### config.mk
export PLATFORM = ihp-sg13g2
export DESIGN_NAME = kbd_ctrl
export DESIGN_NICKNAME = d
export VERILOG_FILES = /design/src/rtl/kbd_pkg.sv /design/src/rtl/kbd_scan_lut.sv /design/src/rtl/kbd_ctrl.sv
export SDC_FILE = /design/constraint.sdc
export NUM_CORES = 1
export LEC_CHECK = 0
export BUFFER_PORTS_ARGS = -buffer_cell sg13g2_buf_4
export CAP_MARGIN = 0
export CORE_ASPECT_RATIO = 1.5
export CORE_MARGIN = 24
export CORE_UTILIZATION = 40
export DETAILED_ROUTE_END_ITERATION = 10
export PLACE_DENSITY = 0.58
export SETUP_SLACK_MARGIN = 0.3
export SLEW_MARGIN = 20
export SYNTH_ARGS = -nofsm -noshare
export SYNTH_HDL_FRONTEND = slang
export SYNTH_SLANG_ARGS = --single-unit
### constraint.sdc
create_clock -name clk -period 1.8 [get_ports clk]
set_input_delay 0.36 -clock clk [delete_from_list [all_inputs] [get_ports clk]]
set_output_delay 0.36 -clock clk [all_outputs]
set_load 0.02 [all_outputs]
### src/rtl/kbd_pkg.sv
// Shared PS/2 keyboard decode types and constants: FSM states, prefix codes, shift codes.
package kbd_pkg;

   typedef enum logic [1:0] {
      IDLE      = 2'd0,
      BREAK     = 2'd1,
      EXT       = 2'd2,
      EXT_BREAK = 2'd3
   } kbd_state_t;

   localparam logic [7:0] BREAK_CODE  = 8'hF0;
   localparam logic [7:0] EXT_CODE    = 8'hE0;
   localparam logic [7:0] LSHIFT_CODE = 8'h12;
   localparam logic [7:0] RSHIFT_CODE = 8'h59;

   function automatic logic is_shift(input logic [7:0] code);
      return (code == LSHIFT_CODE) || (code == RSHIFT_CODE);
   endfunction

   function automatic logic [7:0] to_upper(input logic [7:0] ascii);
      if (ascii >= 8'h61 && ascii <= 8'h7A)
         return ascii - 8'h20;
      return ascii;
   endfunction

endpackage

### src/rtl/kbd_scan_lut.sv
// Set-2 make code to lower-case ASCII for digits and letters; combinational, no backpressure.
// Anything not listed maps to 0x00, which the controller treats as "ignore".
module kbd_scan_lut (
   input  logic [7:0] scan,
   output logic [7:0] ascii
);

   always_comb begin
      ascii = 8'h00;
      case (scan)
         8'h45: ascii = 8'h30;
         8'h16: ascii = 8'h31;
         8'h1E: ascii = 8'h32;
         8'h26: ascii = 8'h33;
         8'h25: ascii = 8'h34;
         8'h2E: ascii = 8'h35;
         8'h36: ascii = 8'h36;
         8'h3D: ascii = 8'h37;
         8'h3E: ascii = 8'h38;
         8'h46: ascii = 8'h39;
         8'h1C: ascii = 8'h61;
         8'h32: ascii = 8'h62;
         8'h21: ascii = 8'h63;
         8'h23: ascii = 8'h64;
         8'h24: ascii = 8'h65;
         8'h2B: ascii = 8'h66;
         8'h34: ascii = 8'h67;
         8'h33: ascii = 8'h68;
         8'h43: ascii = 8'h69;
         8'h3B: ascii = 8'h6A;
         8'h42: ascii = 8'h6B;
         8'h4B: ascii = 8'h6C;
         8'h3A: ascii = 8'h6D;
         8'h31: ascii = 8'h6E;
         8'h44: ascii = 8'h6F;
         8'h4D: ascii = 8'h70;
         8'h15: ascii = 8'h71;
         8'h2D: ascii = 8'h72;
         8'h1B: ascii = 8'h73;
         8'h2C: ascii = 8'h74;
         8'h3C: ascii = 8'h75;
         8'h2A: ascii = 8'h76;
         8'h1D: ascii = 8'h77;
         8'h22: ascii = 8'h78;
         8'h35: ascii = 8'h79;
         8'h1A: ascii = 8'h7A;
         default: ascii = 8'h00;
      endcase
   end

endmodule

### src/rtl/kbd_ctrl.sv
// PS/2 scan-byte decoder: key outputs update 1 cycle after the handshake; scan_ready drops only during clr.
// Optional KBD_SHIFT_EN tracks left/right shift and upper-cases letters.
module kbd_ctrl
   import kbd_pkg::*;
#(
   parameter int CNT_W = 8
) (
   input  logic             clk,
   input  logic             rst_n,
   input  logic [7:0]       scan_data,
   input  logic             scan_valid,
   output logic             scan_ready,
   input  logic             clr,
   output logic [7:0]       key_scan,
   output logic [7:0]       key_ascii,
   output logic             key_held,
   output logic             key_evt,
   output logic [CNT_W-1:0] press_cnt
);

   kbd_state_t state, state_nxt;
   logic       accept;
   logic [7:0] lut_ascii;
   logic [7:0] load_ascii;
   logic       idle_acc, brk_acc, press_new, release_hit;

   assign scan_ready = ~clr;
   assign accept     = scan_valid & scan_ready;

   kbd_scan_lut u_lut (
      .scan  (scan_data),
      .ascii (lut_ascii)
   );

   always_ff @(posedge clk or negedge rst_n) begin
      if (!rst_n)
         state <= IDLE;
      else
         state <= state_nxt;
   end

   always_comb begin
      state_nxt = state;
      if (clr) begin
         state_nxt = IDLE;
      end else if (accept) begin
         case (state)
            IDLE: begin
               if (scan_data == BREAK_CODE)
                  state_nxt = BREAK;
               else if (scan_data == EXT_CODE)
                  state_nxt = EXT;
            end
            EXT: begin
               if (scan_data == BREAK_CODE)
                  state_nxt = EXT_BREAK;
               else
                  state_nxt = IDLE;
            end
            default: state_nxt = IDLE;
         endcase
      end
   end

   // A repeat of the held key is typematic auto-repeat, not a new press.
   always_comb begin
      idle_acc    = accept && (state == IDLE);
      brk_acc     = accept && (state == BREAK);
      press_new   = idle_acc && (scan_data != BREAK_CODE) && (scan_data != EXT_CODE)
                    && (lut_ascii != 8'h00)
                    && !(key_held && (scan_data == key_scan));
      release_hit = brk_acc && (scan_data == key_scan);
   end

`ifdef KBD_SHIFT_EN
   logic shift_held;

   always_ff @(posedge clk or negedge rst_n) begin
      if (!rst_n)
         shift_held <= 1'b0;
      else if (clr)
         shift_held <= 1'b0;
      else if (idle_acc && is_shift(scan_data))
         shift_held <= 1'b1;
      else if (brk_acc && is_shift(scan_data))
         shift_held <= 1'b0;
   end

   assign load_ascii = shift_held ? to_upper(lut_ascii) : lut_ascii;
`else
   assign load_ascii = lut_ascii;
`endif

   always_ff @(posedge clk or negedge rst_n) begin
      if (!rst_n) begin
         key_scan  <= 8'h00;
         key_ascii <= 8'h00;
         key_held  <= 1'b0;
         key_evt   <= 1'b0;
         press_cnt <= '0;
      end else begin
         key_evt <= press_new;
         if (press_new) begin
            key_scan  <= scan_data;
            key_ascii <= load_ascii;
         end
         if (clr)
            press_cnt <= '0;
         else if (press_new)
            press_cnt <= press_cnt + CNT_W'(1);
         if (clr)
            key_held <= 1'b0;
         else if (press_new)
            key_held <= 1'b1;
         else if (release_hit)
            key_held <= 1'b0;
      end
   end

endmodule

### Word level (Yosys, flattened, before mapping)

Memory sizes are Yosys's and may differ from the RTL's.
Index checks and enable logic that the tools add are counted.

| storage, ports and cells | value |
|---|---|
| output and inout port bits | 27 |
| bits in registers | 28 |
| memory bits (read-only) | 896 |
| word-level logic and storage cells | 45 |
| memories kept | 1 |

| cells by class | value |
|---|---|
| mux-type cells | 12 |
| equality and inequality tests | 8 |
| reduce and logical (&&, ||, !) cells | 15 |
| bitwise operators | 2 |
| add/subtract/negate cells | 1 |

Memories:

| memory | words | bits a word | rd ports | clocked after Yosys merged registers in | write ports | RTL line | source |
|---|---|---|---|---|---|---|---|
| (name not given) | 128 | 7 | 1 | 0 | 0 | kbd_scan_lut.sv:10 | `case (scan)` |

Operator list:

| operator | number |
|---|---|
| $mux W8 | 3 |
| $eq A8 B8 Y1 const B | 2 |
| $ne A8 B8 Y1 const B | 2 |
| $mux W2 | 5 |
| $add A8 B1 Y8 const B | 1 |
| $eq A8 B8 Y1 | 1 |
| $logic_and A1 B1 Y1 | 8 |
| $reduce_bool A8 Y1 | 1 |
| $ne A4 B4 Y1 const B | 1 |
| $pmux W2 S2 | 1 |
| $reduce_bool A2 Y1 | 2 |
| $mux W1 | 3 |
| $reduce_bool A3 Y1 | 1 |
| $eq A2 B1 Y1 const B | 1 |
| $eq A2 B2 Y1 const B | 1 |
| $logic_not A2 Y1 | 1 |
| $reduce_and A2 Y1 | 1 |
| $and A1 B1 Y1 | 1 |
| $logic_not A1 Y1 | 1 |
| $not A1 Y1 | 1 |

### Depth between registers and ports, before layout

Gate-level depths: netlist (run 1).

| logic depth | value |
|---|---|
| depth in word-level cells | 9 |
| depth in mapped cells | 8 |
| depth with buffers taken out | 6 |

### By module

Synthesis (run 1) repeated with hierarchy kept, for this count alone.

| second synthesis, totals | value |
|---|---|
| cells, all modules | 245 |
| area, all modules | 3880.4 um2 |

By module, submodules not included:

| module | cells an instance | times used | area each (um2) | sequential area each (um2) |
|---|---|---|---|---|
| kbd_ctrl | 122 | 1 | 2507.4 | 1371.7 |
| kbd_scan_lut | 123 | 1 | 1373.0 | 0.0 |

### Least setup slack after synthesis (run 1)

Ideal clock, no wire load.

| timing path | value |
|---|---|
| kind | input -> register |
| start | input scan_data[5] |
| end | register key_scan[3] |
| arrival time | 1.252 ns |
| stages | 7 |
| path slack | 0.426 ns |
| required time | 1.678 ns |
| cell sequence | buf_8 > nor2_2 > and4_1 > nor3_2 > nor3_2 > buf_8 > mux2_1 |

| between the ends | value |
|---|---|
| cells in the longest elaborated chain, start to end | 5 |

Ends and longest elaborated chain:

| element | RTL line | source |
|---|---|---|
| start: declaration | kbd_ctrl.sv:10 | `input logic [7:0] scan_data,` |
| $mem_v2 Z128 W7 / $ne A8 B8 Y1 (equally long branches) | - |  |
| $mux W8 / $logic_and A1 B1 Y1 (equally long branches) | kbd_scan_lut.sv:10, kbd_ctrl.sv:69 |  |
| $reduce_bool A8 Y1 / $logic_and A1 B1 Y1 (equally long branches) | kbd_ctrl.sv:70, kbd_ctrl.sv:69 |  |
| $logic_and A1 B1 Y1 | kbd_ctrl.sv:70 | `&& (lut_ascii != 8'h00)` |
| $logic_and A1 B1 Y1 (*) | kbd_ctrl.sv:71 | `&& !(key_held && (scan_data == key_scan));` |
| end signal: assignment | kbd_ctrl.sv:104 | `key_scan <= scan_data;` |
| end: declaration | kbd_ctrl.sv:14 | `output logic [7:0] key_scan,` |

Mark *: on every way between the ends. The rest lies on a longest branch, timed or not.
A chain may end at the register's enable or synchronous reset.

### Worst setup path in the final report (run 1)

| timing path | value |
|---|---|
| start | input scan_data[1] |
| end | register key_ascii[0] |

| between the ends | value |
|---|---|
| cells in the longest elaborated chain, start to end | 5 |

Ends and longest elaborated chain:

| element | RTL line | source |
|---|---|---|
| $mem_v2 Z128 W7 / $ne A8 B8 Y1 (equally long branches) | - |  |
| $mux W8 / $logic_and A1 B1 Y1 (equally long branches) | kbd_scan_lut.sv:10, kbd_ctrl.sv:69 |  |
| $reduce_bool A8 Y1 / $logic_and A1 B1 Y1 (equally long branches) | kbd_ctrl.sv:70, kbd_ctrl.sv:69 |  |
| $logic_and A1 B1 Y1 | kbd_ctrl.sv:70 |  |
| $logic_and A1 B1 Y1 | kbd_ctrl.sv:71 |  |
| end signal: assignment | kbd_ctrl.sv:105 | `key_ascii <= load_ascii;` |
| end: declaration | kbd_ctrl.sv:15 | `output logic [7:0] key_ascii,` |

Several ways; a longest one is shown, not always the timed one.

==> reports/qor.txt, run 1 <==
====================================================================================================
Startpoint type of the worst setup path ............................................... primary input
Area contributors post-synth .......................................................... dfrbpq_1, mux2_1, xnor2_1, buf_8, o21ai_1
Gr usage total ........................................................................       0.0527
WL per Instance .......................................................................      26.4 µm
Rows ..................................................................................           29
Final slew viol count .................................................................            0
Die extent in x .......................................................................       124 µm
Buffer levels on the longest clock path ...............................................            2
Capturing element type of the critical path ...........................................    flip-flop
Final routed DRC violation total ......................................................            0
Standard cell area after detailed placement ...........................................  0.00398 mm²
Count of nets left with antenna violations after detail routing .......................            0
Standard cell with the maximum stage delay on the critical path .......................        buf_1
Number of nets in the layout ..........................................................          301
Cell accounting for the most synthesized area .........................................     dfrbpq_1
Setup TNS .............................................................................         0 ns
Number of synthesized register bits ...................................................           27
Via count .............................................................................         1819
Static leakage power ..................................................................       277 nW
Max FO, Critical Path .................................................................            8
Core area .............................................................................  0.00831 mm²
Synthesis-to-layout area growth .......................................................        17.3%
CP required ...........................................................................      1.88 ns
Power per standard cell area ..........................................................   376 mW/mm²
Maximum vdd ir drop ...................................................................      2.61 mV
Congestion Overflow GR ................................................................            0
Well-Tap Cells ........................................................................            0
Number of port buffers ................................................................           37
Startpoint of the worst register-to-register path .....................................  key_scan[4]
Synthesized area ......................................................................  0.00349 mm²
CTS Sinks .............................................................................           27
Relative slew margins .................................................................        0.902
Unrepaired setup endpoints after global routing .......................................        false
Endpoints failing hold ................................................................            0
Vias in the first global route ........................................................         1778
Number of cells on the critical path ..................................................            9
Clock root buffer .....................................................................        buf_4
Tightest Pin Transition ...............................................................     0.245 ns
Initial antenna violation count .......................................................            0
Capture instance of the worst register-to-register path ............................... key_ascii[4]
Number of primary I/O pins ............................................................           39
Pin count of the biggest net entering global routing ..................................            9
Syn avg cell area .....................................................................     15.0 µm²
Cell count after synthesis ............................................................          232
Family with the most delay on the worst path .......................................... buffers and inverters
Area share of the largest cell type after synthesis ...................................        0.379
Mean number of vias per cell ..........................................................         6.32
Synth unique cells ....................................................................           31
Number of filler cells placed in the layout ...........................................          531
Number of placed instances with taps included .........................................          278
Placer Congestion .....................................................................        0.480
Post-Syn Nets .........................................................................          244
Number of buffers inserted during clock tree synthesis ................................            5
Number of iterations in the first detailed-routing pass ...............................            4
Die Footprint .........................................................................   0.0202 mm²
End point of the critical path ........................................................ key_ascii[0]
Source-to-sink clock delay at the later pin of the worst-skew pair ....................      0.19 ns
Outcome ...............................................................................    completed
H-tree level count ....................................................................            2
Diodes inserted .......................................................................            0
Critical Path Source .................................................................. scan_data[1]
Share of synthesized area occupied by flip-flops and latches ..........................        0.379
Period Utilization, post-route ........................................................        0.769
1st-iter DRT viols ....................................................................          137
Start-to-end type of the worst setup path .............................................    in -> reg
Final Instance Count excl. Fillers ....................................................          288
Share of cells above drive strength 1 .................................................        0.177
Pins over their fanout limit ..........................................................            0
Minimum clock period after layout .....................................................      1.39 ns
FMAX ..................................................................................    0.722 GHz
Max cap viols .........................................................................            0
Clock-pin slew reported for the worst setup and hold paths after clock tree synthesis .      0.05 ns
Endpoints failing setup ...............................................................            0
Vertical die dimension ................................................................       162 µm
CP bufs+invs ..........................................................................            4
Worst endpoint data arrival time ......................................................      1.47 ns
TritonCTS clock tree ..................................................................        built
DRT Wirelength ........................................................................      7610 µm
Flop2flop setup slack .................................................................      0.51 ns
Global-route wire length before repair ................................................     11800 µm
Path class of the lowest-slack min-delay path .........................................    in -> reg
Effective utilization at floorplan ....................................................        0.419
Post-layout instance area .............................................................  0.00409 mm²
Worst hold slack across all endpoints .................................................     0.314 ns
Path depth of the worst reg2reg path ..................................................            7
Cell-by-cell trace of the critical path ............................................... buf_4 -> buf_1 -> buf_1 -> inv_1 -> nand2_1 -> a21oi_1 -> a221oi_1 -> a21oi_1 -> mux2_1
Detailed placement HPWL ...............................................................      6230 µm
Synthesis warning total ...............................................................            1
Biggest cell delay along the critical path ............................................      0.19 ns
Post-Route Skew .......................................................................  0.000833 ns
====================================================================================================
## cells in the mapped netlist (all sizes together)
master   n
nor4     9
xnor2   13
nor3     8
o21ai   16
nor2    19
nand2   18
buf     19
and2     2
nand3b   2
nand4    5
or3      2
dfrbpq  27
a221oi   5
or2      4
nand2b   7
tielo    1
inv     12
and4     1
nor2b   11
nand3   12
a22oi    7
and3     1
xor2     2
mux2    13
a21oi   14
a21o     2
## flip-flops by register name (all words and copies together) (netlist names)
name and count:
key_ascii 7, key_evt 1, key_held 1, key_scan 8
press_cnt 8, state 2
## worst reg2reg max path, stage delays in order, from the launching register on
cell and delay (ns):
dfrbpq_1 0.23, xnor2_1 0.12, nand4_1 0.17, nor4_2 0.16
nor3_2 0.06, buf_2 0.11, buf_1 0.16, mux2_1 0.17
## power breakdown
part	internal (mW)	switching, mW
logic	0.177	0.176
registers	0.913	0.0419
clock network	0.104	0.124
## metrics by stage
stage	worst slack (ns)	util	power, mW
CTS	0.362	0.488	1.55
global placement	0.197	0.478	1.32
finish	0.415	0.492	1.54
global route	0.336	0.492	1.61
detailed placement	0.142	0.478	1.33
floorplan	0.426	-	1.16
## how the worst min path moves through the flow
stage / cells after the start / start / slack, ns / to
2_1_floorplan: 2 / state[0] / 0.29 / state[0]
3_3_place_gp: 2 / key_ascii[6] / 0.30 / key_ascii[6]
3_5_place_dp: 2 / key_ascii[6] / 0.31 / key_ascii[6]
4_1_cts: 2 / clr / 0.31 / state[0]
5_1_grt: 2 / clr / 0.30 / state[0]
6_report: 2 / clr / 0.31 / state[0]
## layer usage
layer	track usage	routed length, µm
Metal2	0.155	4390
Metal3	0.0668	2780
Metal4	0	447
Metal5	0	0
## layout by cell type, fill, tap and decap left out
cell	netlist	final
or2_1	4	4
and3_1	1	1
nor2b_1	11	10
nor3_2	2	2
nor4_1	7	7
nor3_1	6	6
and2_1	2	2
mux2_1	13	13
nand2b_1	7	7
xnor2_1	13	13
and4_1	1	1
nand2_1	18	18
nor4_2	2	2
dfrbpq_1	27	27
nor2_1	18	18
nand4_1	5	5
buf_2	1	3
buf_1	11	29
buf_4	0	42
nor2_2	1	1
nand3_1	12	12
a21o_1	2	2
nand3b_1	2	2
tielo	1	1
a22oi_1	7	7
inv_1	12	13
o21ai_1	16	16
nor2b_2	0	1
xor2_1	2	2
or3_1	2	2
a21oi_1	14	14
a221oi_1	5	5
## cell type report
cell class	instances	area, µm²	area share
clock buffers	5	72.6	0.0177
clock inverters	1	5.44	0.00133
inverters	12	65.3	0.0160
multi-input cells	173	1840	0.450
flip-flops and latches	27	1320	0.323
tie cells	1	7.26	0.00177
repair buffers	69	775	0.189
## logic make-up (layout without fill, tap and decap cells)
group / count (synthesis) / after routing / synth area share
and+or+nand+nor: 101 / 101 / 0.269
AOI/OAI and AO/OA: 44 / 44 / 0.128
buffers and inverters: 31 / 87 / 0.0916
DFF: 27 / 27 / 0.379
xor gates and xnor gates: 15 / 15 / 0.0624
muxes: 13 / 13 / 0.0676
other: 1 / 1 / 0.00208
## repair_timing
action	CTS	global route
endpoints found under the setup margin	0	6
resized for setup	0	1
endpoints found under the hold margin	0	0
setup buffers	0	4
hold buffers	0	0
(Power assumes the default switching activity.)
==> inputs of run 2 (changes only) <==
==> constraint.sdc (replaced) <==
create_clock -name clk -period 1.3 [get_ports clk]
set_input_delay 0.26 -clock clk [delete_from_list [all_inputs] [get_ports clk]]
set_output_delay 0.26 -clock clk [all_outputs]
set_load 0.02 [all_outputs]
==> reports/qor.txt, run 2 (synthesized netlist as in run 1, its figures left out) <==
====================================================================================================
Unrepaired setup endpoints after global routing .......................................         true   was false
Number of placed instances with taps included .........................................          325   was 278
Capturing element type of the critical path ...........................................    flip-flop   unchanged
Endpoints failing setup ...............................................................            0   unchanged
Standard cell with the maximum stage delay on the critical path .......................     dfrbpq_2   was buf_1
Period Utilization, post-route ........................................................        0.936
Number of nets in the layout ..........................................................          347   was 301
Diodes inserted .......................................................................            0   unchanged
Most common cell after layout, fill and taps aside ....................................        buf_1   was buf_4
Number of iterations in the first detailed-routing pass ...............................            4   unchanged
Global-route wire length before repair ................................................     13100 µm   was 11800 µm
Core area .............................................................................  0.00831 mm²   unchanged
Wire length on Metal3 .................................................................      2990 µm   was 2780 µm
Number of buffers inserted during clock tree synthesis ................................            5   unchanged
Source-to-sink clock delay at the later pin of the worst-skew pair ....................      0.20 ns   was 0.19 ns
Mean number of vias per cell ..........................................................         5.82   was 6.32
Max FO, Critical Path .................................................................            8   unchanged
Post-Route Skew .......................................................................   0.00538 ns   was 0.000833 ns
Gr usage total ........................................................................       0.0578   was 0.0527
Power per standard cell area ..........................................................   469 mW/mm²   was 376 mW/mm²
DRT Wirelength ........................................................................      8160 µm   was 7610 µm
Via count .............................................................................         1943   was 1819
Final slew viol count .................................................................            0   unchanged
Startpoint type of the worst setup path ...............................................    flip-flop   was primary input
Initial antenna violation count .......................................................            0   unchanged
Final routed DRC violation total ......................................................            0   unchanged
Minimum clock period after layout .....................................................      1.22 ns
Pins over their fanout limit ..........................................................            0   unchanged
Leading cell types in the layout, fill and taps excluded .............................. buf_1, buf_4, dfrbpq_1   was buf_4, buf_1, dfrbpq_1
Congestion Overflow GR ................................................................            0   unchanged
Placer Congestion .....................................................................        0.534   was 0.480
Biggest cell delay along the critical path ............................................      0.20 ns   was 0.19 ns
Rows ..................................................................................           29   unchanged
Die extent in x .......................................................................       124 µm   unchanged
Outcome ...............................................................................    completed   unchanged
Cell-by-cell trace of the critical path ............................................... xnor2_1 -> nand4_1 -> buf_2 -> nor4_2 -> nor3_2 -> buf_8 -> buf_16 -> mux2_1   was buf_4 -> buf_1 -> buf_1 -> inv_1 -> nand2_1 -> a21oi_1 -> a221oi_1 -> a21oi_1 -> mux2_1
Top flop regs ......................................................................... key_scan x8, press_cnt x8, key_ascii x7   unchanged
Final Instance Count excl. Fillers ....................................................          334   was 288
Well-Tap Cells ........................................................................            0   unchanged
Vias in the first global route ........................................................         2015   was 1778
H-tree level count ....................................................................            2   unchanged
CTS Sinks .............................................................................           27   unchanged
Path class of the lowest-slack min-delay path .........................................    in -> reg   unchanged
Effective utilization at floorplan ....................................................        0.419   unchanged
TritonCTS clock tree ..................................................................        built   unchanged
Die Footprint .........................................................................   0.0202 mm²   unchanged
Relative slew margins .................................................................        0.907   was 0.902
Pin count of the biggest net entering global routing ..................................            9   unchanged
Synthesis-to-layout area growth .......................................................        35.5%   was 17.3%
WL per Instance .......................................................................      24.4 µm   was 26.4 µm
CP required ...........................................................................      1.38 ns   was 1.88 ns
Maximum vdd ir drop ...................................................................      4.12 mV   was 2.61 mV
Number of primary I/O pins ............................................................           39   unchanged
Static leakage power ..................................................................       251 nW   was 277 nW
Worst endpoint data arrival time ......................................................      1.30 ns   was 1.47 ns
Start-to-end type of the worst setup path .............................................   reg -> reg   was in -> reg
Family with the most delay on the worst path .......................................... simple AND/OR/NAND/NOR gates   was buffers and inverters
Endpoints failing hold ................................................................            0   unchanged
Share of cells above drive strength 1 .................................................        0.246   was 0.177
CP bufs+invs ..........................................................................            3   was 4
Number of port buffers ................................................................           37   unchanged
1st-iter DRT viols ....................................................................          105   was 137
Buffer levels on the longest clock path ...............................................            2   unchanged
Tightest Pin Transition ...............................................................     0.234 ns   was 0.245 ns
Vertical die dimension ................................................................       162 µm   unchanged
Count of nets left with antenna violations after detail routing .......................            0   unchanged
Worst hold slack across all endpoints .................................................     0.260 ns   was 0.314 ns
Detailed placement HPWL ...............................................................      6730 µm   was 6230 µm
FMAX ..................................................................................    0.822 GHz
Clock-pin slew reported for the worst setup and hold paths after clock tree synthesis .      0.05 ns   about the same
Metal4 wire len .......................................................................       140 µm   was 447 µm
Clock root buffer .....................................................................        buf_4   unchanged
Hold-fix buffers, CTS .................................................................            0   unchanged
Max cap viols .........................................................................            0   unchanged
Metal2 layer wirelength in the final routing ..........................................      5030 µm   was 4390 µm
====================================================================================================
==> run 2: cell count changes in the layout (fill, tap and decap cells not counted), sizes merged <==
cell  previous run  this run
buf             74       120
==> run 2: worst reg2reg max path, stage by stage, from the launching register on <==
cell and delay [ns]:
dfrbpq_2 0.20, xnor2_1 0.12, nand4_1 0.10, buf_2 0.11, nor4_2 0.17, nor3_2 0.08, buf_8 0.10, buf_16 0.08
mux2_1 0.13
==> run 2: timing repair <==
action,4_1_cts,5_1_grt
endpoints found under the setup margin,25,26
gates resized for setup,8,10
gates cloned,0,0
hold endpoints to repair,0,0
setup buffers,1,2
pin swaps,4,14
==> run 2: final cells by class <==
class	count	area, µm²
fill	488	3590
multi-input combinational	173	1920
sequential	27	1330
timing repair buffer	115	1330
clock buffer	5	72.6
inverter	12	65.3
tie	1	7.26
clock inverter	1	5.44
==> run 2: path summary, 6_finish.rpt <==
path                         startpoint           end  slack, ns  cells after the start
hold / removal               scan_valid      state[0]       0.26                      3
min in group asynchronous         rst_n  press_cnt[1]       0.27                      1
max in group asynchronous         rst_n  key_ascii[3]       0.74                      2
setup / recovery            key_scan[4]  key_ascii[3]       0.08                      8
setup reg to reg            key_scan[4]  key_ascii[3]       0.08                      8
hold reg to reg            key_ascii[2]  key_ascii[2]       0.31                      2
==> run 2: routing by layer <==
metal	global-route usage	up-vias	part of all wire
Metal1	-	1038	-
Metal4	0	0	0.017
Metal5	0	-	0
Metal3	0.0764	38	0.37
Metal2	0.166	867	0.62
==> run 2: metrics by stage <==
step | TNS [ns] | power, mW | util | instance area [µm²] | setup slack, ns
final | 0 | 2.22 | 0.569 | 4730 | 0.0836
after global routing | 0 | 2.32 | 0.569 | 4730 | 0.000812
after CTS | 0 | 2.23 | 0.559 | 4650 | 0.103
after detailed placement | -1.11 | 1.90 | 0.540 | 4490 | -0.0932
after global placement | -0.792 | 1.90 | 0.540 | 4490 | -0.0820
after floorplan | 0 | 1.62 | - | 3550 | 0.0688
==> run 2: report_power, final <==
part	total (mW)	internal [mW]	switching (mW)
logic	0.571	0.299	0.272
registers	1.32	1.27	0.0520
clock network	0.325	0.145	0.180
total	2.22	1.71	0.505
==> inputs of run 3 (changes only) <==
--- a/config.mk
+++ b/config.mk
@@ -9,9 +9,9 @@
 export CAP_MARGIN = 0
 export CORE_ASPECT_RATIO = 1.5
 export CORE_MARGIN = 24
-export CORE_UTILIZATION = 40
+export CORE_UTILIZATION = 55
 export DETAILED_ROUTE_END_ITERATION = 10
-export PLACE_DENSITY = 0.58
+export PLACE_DENSITY = 0.77
 export SETUP_SLACK_MARGIN = 0.3
 export SLEW_MARGIN = 20
 export SYNTH_ARGS = -nofsm -noshare
==> constraint.sdc (replaced) <==
create_clock -name clk -period 1.3 [get_ports clk]
set_input_delay 0.13 -clock clk [delete_from_list [all_inputs] [get_ports clk]]
set_output_delay 0.13 -clock clk [all_outputs]
set_load 0.02 [all_outputs]
==> reports/qor.txt, run 3 (synthesized netlist as in run 1, its figures left out) <==
====================================================================================================
Standard cell area after detailed placement ...........................................  0.00414 mm²   was 0.00449 mm²
Clock root buffer .....................................................................        buf_4   unchanged
PnR worst setup slack .................................................................     0.148 ns   was 0.0836 ns
Endpoints failing hold ................................................................            0   unchanged
Wire length on Metal3 .................................................................      2650 µm   was 2990 µm
Die extent in x .......................................................................       113 µm   was 124 µm
Biggest cell delay along the critical path ............................................      0.21 ns   was 0.20 ns
Top flop regs ......................................................................... key_scan x8, press_cnt x8, key_ascii x7   unchanged
TritonCTS clock tree ..................................................................        built   unchanged
Clock-pin slew reported for the worst setup and hold paths after clock tree synthesis .      0.05 ns   about the same
Placer Congestion .....................................................................        0.513   was 0.534
Vertical die dimension ................................................................       146 µm   was 162 µm
Mean number of vias per cell ..........................................................         6.19   was 5.82
Pins over their fanout limit ..........................................................            0   unchanged
Final routed DRC violation total ......................................................            0   unchanged
Gr usage total ........................................................................       0.0642   was 0.0578
1st-iter DRT viols ....................................................................          150   was 105
Max FO, Critical Path .................................................................            8   unchanged
Family with the most delay on the worst path .......................................... simple AND/OR/NAND/NOR gates   unchanged
Start-to-end type of the worst setup path .............................................   reg -> reg   unchanged
Post-layout instance area .............................................................  0.00441 mm²   was 0.00473 mm²
Well-Tap Cells ........................................................................            0   unchanged
WL per Instance .......................................................................      24.1 µm   was 24.4 µm
Setup TNS .............................................................................         0 ns   unchanged
Via count .............................................................................         1926   was 1943
Source-to-sink clock delay at the later pin of the worst-skew pair ....................      0.19 ns   was 0.20 ns
Minimum clock period after layout .....................................................      1.15 ns   was 1.22 ns
Maximum vdd ir drop ...................................................................      5.59 mV   was 4.12 mV
CP bufs+invs ..........................................................................            3   unchanged
Path class of the lowest-slack min-delay path .........................................    in -> reg   unchanged
Global-route wire length before repair ................................................     11800 µm   was 13100 µm
Most common cell after layout, fill and taps aside ....................................        buf_1   unchanged
CP required ...........................................................................      1.38 ns   about the same
Startpoint type of the worst setup path ...............................................    flip-flop   unchanged
Cell-by-cell trace of the critical path ............................................... xnor2_1 -> nand4_1 -> nor4_2 -> nor3_2 -> buf_8 -> buf_8 -> buf_8 -> or2_1   was xnor2_1 -> nand4_1 -> buf_2 -> nor4_2 -> nor3_2 -> buf_8 -> buf_16 -> mux2_1
Number of iterations in the first detailed-routing pass ...............................            4   unchanged
Utilization after layout ..............................................................        0.721   was 0.569
Synthesis-to-layout area growth .......................................................        26.5%   was 35.5%
Final slew viol count .................................................................            0   unchanged
Pin count of the biggest net entering global routing ..................................            9   unchanged
Max cap viols .........................................................................            0   unchanged
Overall power after layout ............................................................      2.21 mW   was 2.22 mW
Count of nets left with antenna violations after detail routing .......................            0   unchanged
Effective utilization at floorplan ....................................................        0.569   was 0.419
Capturing element type of the critical path ...........................................    flip-flop   unchanged
Initial antenna violation count .......................................................            0   unchanged
Buffer levels on the longest clock path ...............................................            2   unchanged
Core area .............................................................................  0.00612 mm²   was 0.00831 mm²
Share of cells above drive strength 1 .................................................        0.235   was 0.246
H-tree level count ....................................................................            2   unchanged
Metal2 layer wirelength in the final routing ..........................................      4390 µm   was 5030 µm
Unrepaired setup endpoints after global routing .......................................         true   unchanged
Static leakage power ..................................................................       137 nW   was 251 nW
Hold-fix buffers, CTS .................................................................            0   unchanged
Number of nets in the layout ..........................................................          322   was 347
Leading cell types in the layout, fill and taps excluded .............................. buf_1, buf_4, dfrbpq_1   unchanged
Die Footprint .........................................................................   0.0164 mm²   was 0.0202 mm²
Number of port buffers ................................................................           37   unchanged
Outcome ...............................................................................    completed   unchanged
Number of buffers inserted during clock tree synthesis ................................            5   unchanged
Number of primary I/O pins ............................................................           39   unchanged
Rows ..................................................................................           25   was 29
Post-Route Skew .......................................................................   0.00729 ns   was 0.00538 ns
Power per standard cell area ..........................................................   501 mW/mm²   was 469 mW/mm²
Number of filler cells placed in the layout ...........................................          292   was 488
Worst slack, placed ...................................................................    0.0607 ns   was -0.0932 ns
Worst path most repeated cell .........................................................        buf_8
Worst endpoint data arrival time ......................................................      1.23 ns   was 1.30 ns
Vias in the first global route ........................................................         1839   was 2015
Metal4 wire len .......................................................................       413 µm   was 140 µm
Endpoints failing setup ...............................................................            0   unchanged
DRT Wirelength ........................................................................      7490 µm   was 8160 µm
Tightest Pin Transition ...............................................................     0.233 ns   was 0.234 ns
Detailed placement HPWL ...............................................................      6100 µm   was 6730 µm
Diodes inserted .......................................................................            0   unchanged
CTS Sinks .............................................................................           27   unchanged
Standard cell with the maximum stage delay on the critical path .......................     dfrbpq_2   unchanged
Relative slew margins .................................................................        0.907   about the same
Congestion Overflow GR ................................................................            0   unchanged
Period Utilization, post-route ........................................................        0.886   was 0.936
FMAX ..................................................................................    0.868 GHz   was 0.822 GHz
====================================================================================================
==> run 3: cell count changes in the layout (fill, tap and decap cells not counted) <==
cell      before  now
a21oi_2        1    2
a21oi_1       13   12
buf_4         45   43
buf_1         56   44
dfrbpq_1      25   20
nor4_1         1    5
nor4_2         8    4
buf_8          9    3
dfrbpq_2       2    7
buf_2          9    6
==> run 3: worst register-to-register path, delay by kind of cell, from the launching register on <==
kind          cells  stage delay (ns)
simple gates      4             0.49
buf+inv           3             0.25
flops             1             0.21
xor+xnor          1             0.09
==> run 3: report_power, final <==
group,total (mW),internal [mW],switching [mW]
Sequential,1.33,1.28,0.0581
Clock,0.333,0.162,0.171
Combinational,0.546,0.273,0.273
Total,2.21,1.71,0.501
==> run 3: metrics by stage <==
| stage | cells | hold WS (ns) |
|---|---|---|
| floorplan | 232 | 0.227 |
| global placement | 291 | 0.278 |
| detailed placement | 291 | 0.280 |
| CTS | 302 | 0.0710 |
| global route | 311 | 0.0643 |
| finish | 311 | 0.0762 |
==> run 3: timing repair <==
action                                  4_1_cts  5_1_grt
setup buffers                                 3        9
gates resized for setup                       8        6
pin swaps                                     5        6
endpoints found under the setup margin       25       25
==> run 3: final cells by class <==
class                      instances  area, µm²  area share
sequential                        27       1340       0.303
inverter                          12       65.3      0.0148
tie                                1       7.26     0.00164
clock inverter                     1       5.44     0.00123
clock buffer                       7       87.1      0.0197
timing repair buffer              90       1030       0.233
multi-input combinational        173       1890       0.427
==> run 3: worst paths after layout <==
path,cells after the start,from,slack [ns],end
setup / recovery,8,key_scan[6],0.15,key_ascii[5]
hold / removal,2,clr,0.08,press_cnt[0]
setup reg to reg,8,key_scan[6],0.15,key_ascii[5]
hold reg to reg,1,key_scan[7],0.30,key_scan[7]
max in group asynchronous,2,rst_n,0.88,key_ascii[4]
min in group asynchronous,1,rst_n,0.13,press_cnt[3]
==> run 3: per-layer routing <==
layer   vias to the layer above  GRT usage  share of wire
Metal5                        -          0         0.0041
Metal4                        4    0.00596          0.055
Metal1                      986          -              -
Metal3                       62     0.0763           0.35
Metal2                      874      0.187           0.59
